File: config.mk
export PLATFORM = asap7
export DESIGN_NAME = rv_mini_core
export DESIGN_NICKNAME = d
export VERILOG_FILES = /design/src/rtl/rv_mini_core.sv
export SDC_FILE = /design/constraint.sdc
export NUM_CORES = 2
export LEC_CHECK = 0
export ABC_AREA = 0
export BUFFER_PORTS_ARGS = -buffer_cell BUFx2_ASAP7_75t_R
export CAP_MARGIN = 20
export CORE_MARGIN = 1
export CORE_UTILIZATION = 50
export CORNER = TC
export DETAILED_ROUTE_END_ITERATION = 8
export PLACE_DENSITY = 0.73
export SETUP_SLACK_MARGIN = 5.0
export SLEW_MARGIN = 5
export SYNTH_ARGS = -nofsm -noshare
export SYNTH_HDL_FRONTEND = slang
export SYNTH_SLANG_ARGS = --single-unit
File: constraint.sdc
# times in ps, capacitances in fF
create_clock -name clk -period 1200 [get_ports clk]
set_clock_uncertainty 15 [all_clocks]
set_input_delay 120 -clock clk [delete_from_list [all_inputs] [get_ports clk]]
set_output_delay 120 -clock clk [all_outputs]
set_load 10 [all_outputs]
File: src/rtl/rv_mini_core.sv
// Single-cycle RV32 core for ADDI/ADD/BEQ/JAL: PC, immediate generator, 32x32 register file, ALU, control.
// Optional build macro RV_MINI_ILLEGAL_TRAP_EN: flag unsupported encodings and hold the PC on them.
module rv_mini_core #(
  parameter int DATA_WIDTH = 32,
  parameter int DIR_WIDTH  = 5
) (
  input  logic                  clk,
  input  logic                  arst_n,
  input  logic [DATA_WIDTH-1:0] instruction,
  output logic [DATA_WIDTH-1:0] pc,
  output logic [DATA_WIDTH-1:0] alu_result,
  output logic                  rf_we,
  output logic [DIR_WIDTH-1:0]  rf_waddr,
  output logic [DATA_WIDTH-1:0] rf_wdata,
  output logic                  illegal_instr
);

  localparam int NREG = 1 << DIR_WIDTH;
  localparam logic [6:0] OP_ADDI = 7'b0010011;
  localparam logic [6:0] OP_ADD  = 7'b0110011;
  localparam logic [6:0] OP_BEQ  = 7'b1100011;
  localparam logic [6:0] OP_JAL  = 7'b1101111;

  logic [6:0]           opcode;
  logic [6:0]           funct7;
  logic [2:0]           funct3;
  logic [DIR_WIDTH-1:0] rd, rs1, rs2;

  assign opcode = instruction[6:0];
  assign rd     = instruction[7 +: DIR_WIDTH];
  assign funct3 = instruction[14:12];
  assign rs1    = instruction[15 +: DIR_WIDTH];
  assign rs2    = instruction[20 +: DIR_WIDTH];
  assign funct7 = instruction[31:25];

  logic signed [DATA_WIDTH-1:0] imm_i, imm_b, imm_j;

  assign imm_i = {{(DATA_WIDTH-12){instruction[31]}}, instruction[31:20]};
  assign imm_b = {{(DATA_WIDTH-13){instruction[31]}}, instruction[31], instruction[7],
                  instruction[30:25], instruction[11:8], 1'b0};
  assign imm_j = {{(DATA_WIDTH-21){instruction[31]}}, instruction[31], instruction[19:12],
                  instruction[20], instruction[30:21], 1'b0};

  logic is_addi, is_add, is_beq, is_jal;

  always_comb begin
    is_addi = 1'b0;
    is_add  = 1'b0;
    is_beq  = 1'b0;
    is_jal  = 1'b0;
    case (opcode)
      OP_ADDI: is_addi = (funct3 == 3'b000);
      OP_ADD:  is_add  = (funct3 == 3'b000) && (funct7 == 7'b0000000);
      OP_BEQ:  is_beq  = (funct3 == 3'b000);
      OP_JAL:  is_jal  = 1'b1;
      default: ;
    endcase
  end

  logic [DATA_WIDTH-1:0] rf_q [NREG];
  logic [DATA_WIDTH-1:0] rs1_val, rs2_val, op2;

  // x0 is hardwired: its storage is never written, but the read mux makes that explicit.
  assign rs1_val = (rs1 == '0) ? '0 : rf_q[rs1];
  assign rs2_val = (rs2 == '0) ? '0 : rf_q[rs2];

  always_comb begin
    op2 = imm_i;
    if (is_add)      op2 = rs2_val;
    else if (is_beq) op2 = imm_b;
    else if (is_jal) op2 = imm_j;
  end

  assign alu_result = rs1_val + op2;

  logic [DATA_WIDTH-1:0] pc_q, pc_d, pc_plus4;
  logic                  br_taken;

  assign pc       = pc_q;
  assign pc_plus4 = pc_q + DATA_WIDTH'(4);
  assign br_taken = is_beq && (rs1_val == rs2_val);

  always_comb begin
    pc_d = pc_plus4;
    if (is_jal)        pc_d = pc_q + imm_j;
    else if (br_taken) pc_d = pc_q + imm_b;
`ifdef RV_MINI_ILLEGAL_TRAP_EN
    if (!(is_addi || is_add || is_beq || is_jal)) pc_d = pc_q;
`endif
  end

`ifdef RV_MINI_ILLEGAL_TRAP_EN
  assign illegal_instr = arst_n & ~(is_addi | is_add | is_beq | is_jal);
`else
  assign illegal_instr = 1'b0;
`endif

  assign rf_we    = is_addi | is_add | is_jal;
  assign rf_waddr = rd;
  assign rf_wdata = is_jal ? pc_plus4 : alu_result;

  always_ff @(posedge clk or negedge arst_n) begin
    if (!arst_n) begin
      pc_q <= '0;
    end else begin
      pc_q <= pc_d;
    end
  end

  // Reads above see the pre-edge contents, so a same-cycle read of rd returns the old value.
  always_ff @(posedge clk or negedge arst_n) begin
    if (!arst_n) begin
      for (int i = 0; i < NREG; i++) rf_q[i] <= '0;
    end else if (rf_we && (rd != '0)) begin
      rf_q[rd] <= rf_wdata;
    end
  end

endmodule

# Yosys cells after proc, flatten, opt, wreduce, memory -nomap -nowiden
# Cells that the tools add are included.
[totals] wordCells=81 out_inout_bits=103 ff_bits=1056 in_bits=34
[classes] mux=21 n_reduce_logical=9 n_bitwise=5 n_eq_ne=5 add_sub_neg=4 order_cmp=4
[op_table] operator="1024-bit bitwise mux" count=1
[op_table] operator="32-bit two-way mux" count=11
[op_table] operator="32-bit binary-select mux with 5-bit select" count=2
[op_table] operator="32-bit demux with 5-bit select" count=1
[op_table] operator="32-bit adder" count=3
[op_table] operator="20-bit two-way mux" count=2
[op_table] operator="32-bit by 3-bit adder with 32-bit output (second input constant)" count=1
[op_table] operator="32-bit equality test" count=1
[op_table] operator="6-bit >= comparator (second input constant)" count=3
[op_table] operator="5-bit NOT with 6-bit output" count=3
[op_table] operator="7-bit equality test (second input constant)" count=2
[op_table] operator="5-bit zero test" count=2
[op_table] operator="7-bit by 5-bit equality test with 1-bit output (second input constant)" count=1
[op_table] operator="7-bit by 6-bit equality test with 1-bit output (second input constant)" count=1
[op_table] operator="7-bit zero test" count=1
[op_table] operator="6-bit by 1-bit less-than comparator with 1-bit output (second input constant)" count=1
[op_table] operator="5-bit nonzero test" count=1
[op_table] operator="1-bit logical AND" count=4
[op_table] operator="1-bit two-way mux" count=4
[op_table] operator="3-bit zero test" count=1
[op_table] operator="1-bit bitwise OR" count=2

# Longest topological paths before layout
[depth] depth_word=9 depth_mapped=22 mapped_depth_nobuf=18

# Worst setup path before layout
# OpenSTA, ideal clock, no wires.
[synth_timing] path_kind="input to output" start="input port instruction[20]" end="output port rf_wdata[28]" t_arrival_ps=738.8 path_slack_ps=326.2 n_path_buf=5 required_time_ps=1065.0 stages=19 path_cell_list="BUFx2 > BUFx3 > BUFx2 > BUFx2 > NAND2x1 > OA211x2 > OR4x1 > OA211x2 > OA21x2 > FAx1 > INVx1 > OA211x2 > OA211x2 > OR3x1 > AO32x1 > NAND3x1 > OA211x2 > BUFx3 > AO21x1"
[synth_between] elab_chain_len=8 word_cells_on_any_way=11
[synth_rtl] item="from (decl)" line_no="9" text="input logic [DATA_WIDTH-1:0] instruction,"
[synth_rtl] item="5-bit NOT with 6-bit output (not written as such)" line_no="65" text="assign rs2_val = (rs2 == '0) ? '0 : rf_q[rs2];"
[synth_rtl] item="32-bit binary-select mux with 5-bit select" line_no="65"
[synth_rtl] item="32-bit two-way mux (not written as such) (2 in series)" line_no="65"
[synth_rtl] item="32-bit two-way mux" line_no="65"
[synth_rtl] item="32-bit two-way mux *" line_no="69" text="if (is_add) op2 = rs2_val;"
[synth_rtl] item="32-bit adder *" line_no="74" text="assign alu_result = rs1_val + op2;"
[synth_rtl] item="net alu_result[28]" line_no="11" text="output logic [DATA_WIDTH-1:0] alu_result,"
[synth_rtl] item="32-bit two-way mux *" line_no="100" text="assign rf_wdata = is_jal ? pc_plus4 : alu_result;"
[synth_rtl] item="to (decl)" line_no="14" text="output logic [DATA_WIDTH-1:0] rf_wdata,"
# Mark *: on every way through the listed nets, which the timed path passes. The rest lies on a longest branch. The select of a mux whose other input is x is not followed.

# Worst setup path in the final report
[layout_timing] start="input port instruction[20]" end="output port alu_result[27]"
[layout_between] elab_chain_len=7 word_cells_on_any_way=10
[layout_rtl] item="5-bit NOT with 6-bit output (not written as such)" line_no="65"
[layout_rtl] item="32-bit binary-select mux with 5-bit select" line_no="65"
[layout_rtl] item="32-bit two-way mux (not written as such) (2 in series)" line_no="65"
[layout_rtl] item="32-bit two-way mux" line_no="65"
[layout_rtl] item="32-bit two-way mux *" line_no="69"
[layout_rtl] item="32-bit adder *" line_no="74"
[layout_rtl] item="to (decl)" line_no="11"
# Every way passes the cells marked *; elsewhere a longest branch is shown, timed or not. The select of a mux whose other input is x is not followed.

==> out/metrics.csv <==
metric,value,unit
status,"finished, final reports clean",
slew_viol_final,0,
layout-drive-gt1-share,33.3,%
cts_max_level,2,
crit_chain,BUFx8 -> INVx4 -> BUFx6f -> AO21x1 -> OA221x2 -> AO221x1 -> OA211x2 -> XOR2x2 -> AND5x1 -> AND5x2 -> OA21x2 -> OA31x2 -> AO211x2 -> XOR2x2 -> BUFx3 -> BUFx2,
grt-ovfl-total,0,
clk_latency,106,ps
power,2.84,mW
swShare,38.4,%
stdcell_count,9586,
grt_max_degree,141,
cts-buffers-inserted,58,
clk_pin_slew,15,ps
grt_pass1_vias,75900,
drt_iter0_markers,2981,
synth-seq-cells,1023,
critPathSlowestCell,INVx4,
die_w,48.9,um
period_needed,1127,ps
placed_area,1130,sq um
critical-path-max-stage-delay,103,ps
hpwl,24400,um
ys.flop_type,DFFASRHQNx1,
relSlewSlack,9.77,%
area_growth,5.49,%
synth.largest_area_cell,DFFASRHQNx1,
cp_common_cell,XOR2x2,
ys_warn_count,1,
syn_area,1100,sq um
multi_input_area,623,sq um
grt_util_all_layers,18.5,%
finalCritPeriodShare,93.9,%
finalSetupViolCount,0,
path_delay_family,buffers and inverters,
worstSetupPathType,in -> out,
cp_max_fo,75,
endpoint_kind,output pin,
switchingPower,1.09,mW
fmax,887,MHz
syn_avg_cell_area,0.129,sq um
clock_sink_count,1023,
ys_top_cells_by_count,"1,543 x NAND2x1, 1,218 x OA21x2, 1,023 x DFFASRHQNx1",
power.internal,1.75,mW
crit_arrival,992,ps
ant_nets,0,
die_area,2400,sq um
rrSetupSlack,419,ps
cts_hold_buffers,0,
critPathBufInv,5,
synth.most_common_cell,NAND2x1,
fin_setup_tns,0,ps
nets,9145,
powerDensity,2440,nW/um^2
routedWlPerCell,4.01,um
p_leak,963,nW
synth-async-reset-ratio,100,%
rsz0062_at_grt,no,
cap_violations,0,
antenna_cells,0,
cts_buffer_depth,3,
hold_class,in -> async,
seqCellArea,388,sq um
synthCells,8527,
vias_per_cell,9.61,
cts_root_buffer,BUFx16f,
cp-start-kind,input port,
grt_pass1_wl,52600,um
io_pins,137,
die_h,48.9,um
final_area,1160,sq um
synth.area.top_cells,"DFFASRHQNx1 35%, NAND2x1 12%, OA21x2 11%, OA211x2 7.1%, BUFx2 5.1%",
p_clk_share,33.5,%
start_util,50.3,%
drc,0,
synth.top_cell.area_share,35.2,%
ys_types,51,
pwr-share-seq,30.5,%
io_buffer_count,134,
combPwrFrac,36.0,%
ys_seq_area_share,35.2,%
gp_congestion,0.699,
cts_tree,done,
core.rowCount,173,
timing.hold.ws,3.37,ps
firstDrtPassIters,6,
core-area,2190,sq um
routed_wl,38400,um
cts-resized-gates,0,
dp_cells,9473,
via_count,92100,
fillers,11000,
postCtsSetupBuffers,0,
required,1065,ps
vdd_ir_drop_max,1580,uV
report.final.hold_viol_count,0,
tightestPinTransition,289,ps
[final cells by class]
class,instances,area share [%]
clock buffer,95,2.59
clock inverter,12,0.188
inverter,652,2.48
multi-input combinational,6021,53.6
sequential,1023,33.4
tap,433,1.09
tie,1025,3.86
timing repair buffer,325,2.78
[registers in the layout, summed over array words and instances, names as in the netlist]
signal / cells
rf_q: 992
pc: 31
[routing by layer]
metal / wire, um / share of wire [%] / global-route usage [%]
M3: 17800 / 46 / 36.3
M4: 7890 / 21 / 8.90
M5: 2290 / 5.9 / 6.57
M7: 84 / 0.22 / 0.314
M6: 136 / 0.35 / 0.291
M2: 10200 / 27 / 39.2
[metrics by stage]
stage | utilization [%] | setup slack [ps]
after floorplan | - | 326
after global placement | 51.5 | 173
after detailed placement | 51.5 | 168
after CTS | 53.0 | 168
after global routing | 53.1 | 86.8
final | 53.1 | 73.1
[logic make-up (layout without fill, tap and decap cells)]
logic type | after synthesis | count (layout) | share of synthesized area [%]
buf+inv | 1481 | 1084 | 8.20
xor+xnor | 184 | 184 | 2.68
fa+ha+maj | 41 | 41 | 0.521
flops | 1023 | 1023 | 35.2
simple gates | 2659 | 2659 | 21.6
compound gates | 3137 | 3137 | 31.8
other cells | 2 | 1025 | 0.00794
[cells in the final DEF (no fill, tap or decap), drive strengths merged, types with 35 or more instances in the layout]
master,synthesis,routed
OA21,1218,1218
OR4,54,54
AND4,35,35
AOI211,46,46
OAI21,95,95
AND2,299,299
AOI21,48,48
NAND2,1543,1543
AO21,641,641
DFFASRHQN,1023,1023
OR3,247,247
NOR2,153,153
TIEHI,1,1023
OA211,674,674
BUF,829,420
MAJ,36,36
AO221,190,190
XOR2,62,62
XNOR2,122,122
OR2,86,86
INV,652,661
AND3,183,183
[power by group through the flow]
stage               combinational, mW  sequential [mW]  clock [mW]
floorplan                       0.832            0.865           0
finish                           1.02            0.864       0.949
detailed placement              0.997            0.884           0
global route                     1.04            0.865       0.973
CTS                              1.00            0.864       0.943
global placement                0.994            0.884           0
[worst paths after layout]
path                       cells after the start             from             end
max in group asynchronous                      4           arst_n       rf_q[884]
setup / recovery                              16  instruction[20]  alu_result[27]
min in group clk                               1        rf_q[353]       rf_q[353]
setup reg to reg                              12            pc[4]       rf_q[511]
hold reg to reg                                1        rf_q[353]       rf_q[353]
hold / removal                                 1           arst_n       rf_q[776]
No activity file was read; power rests on OpenSTA's default activity.
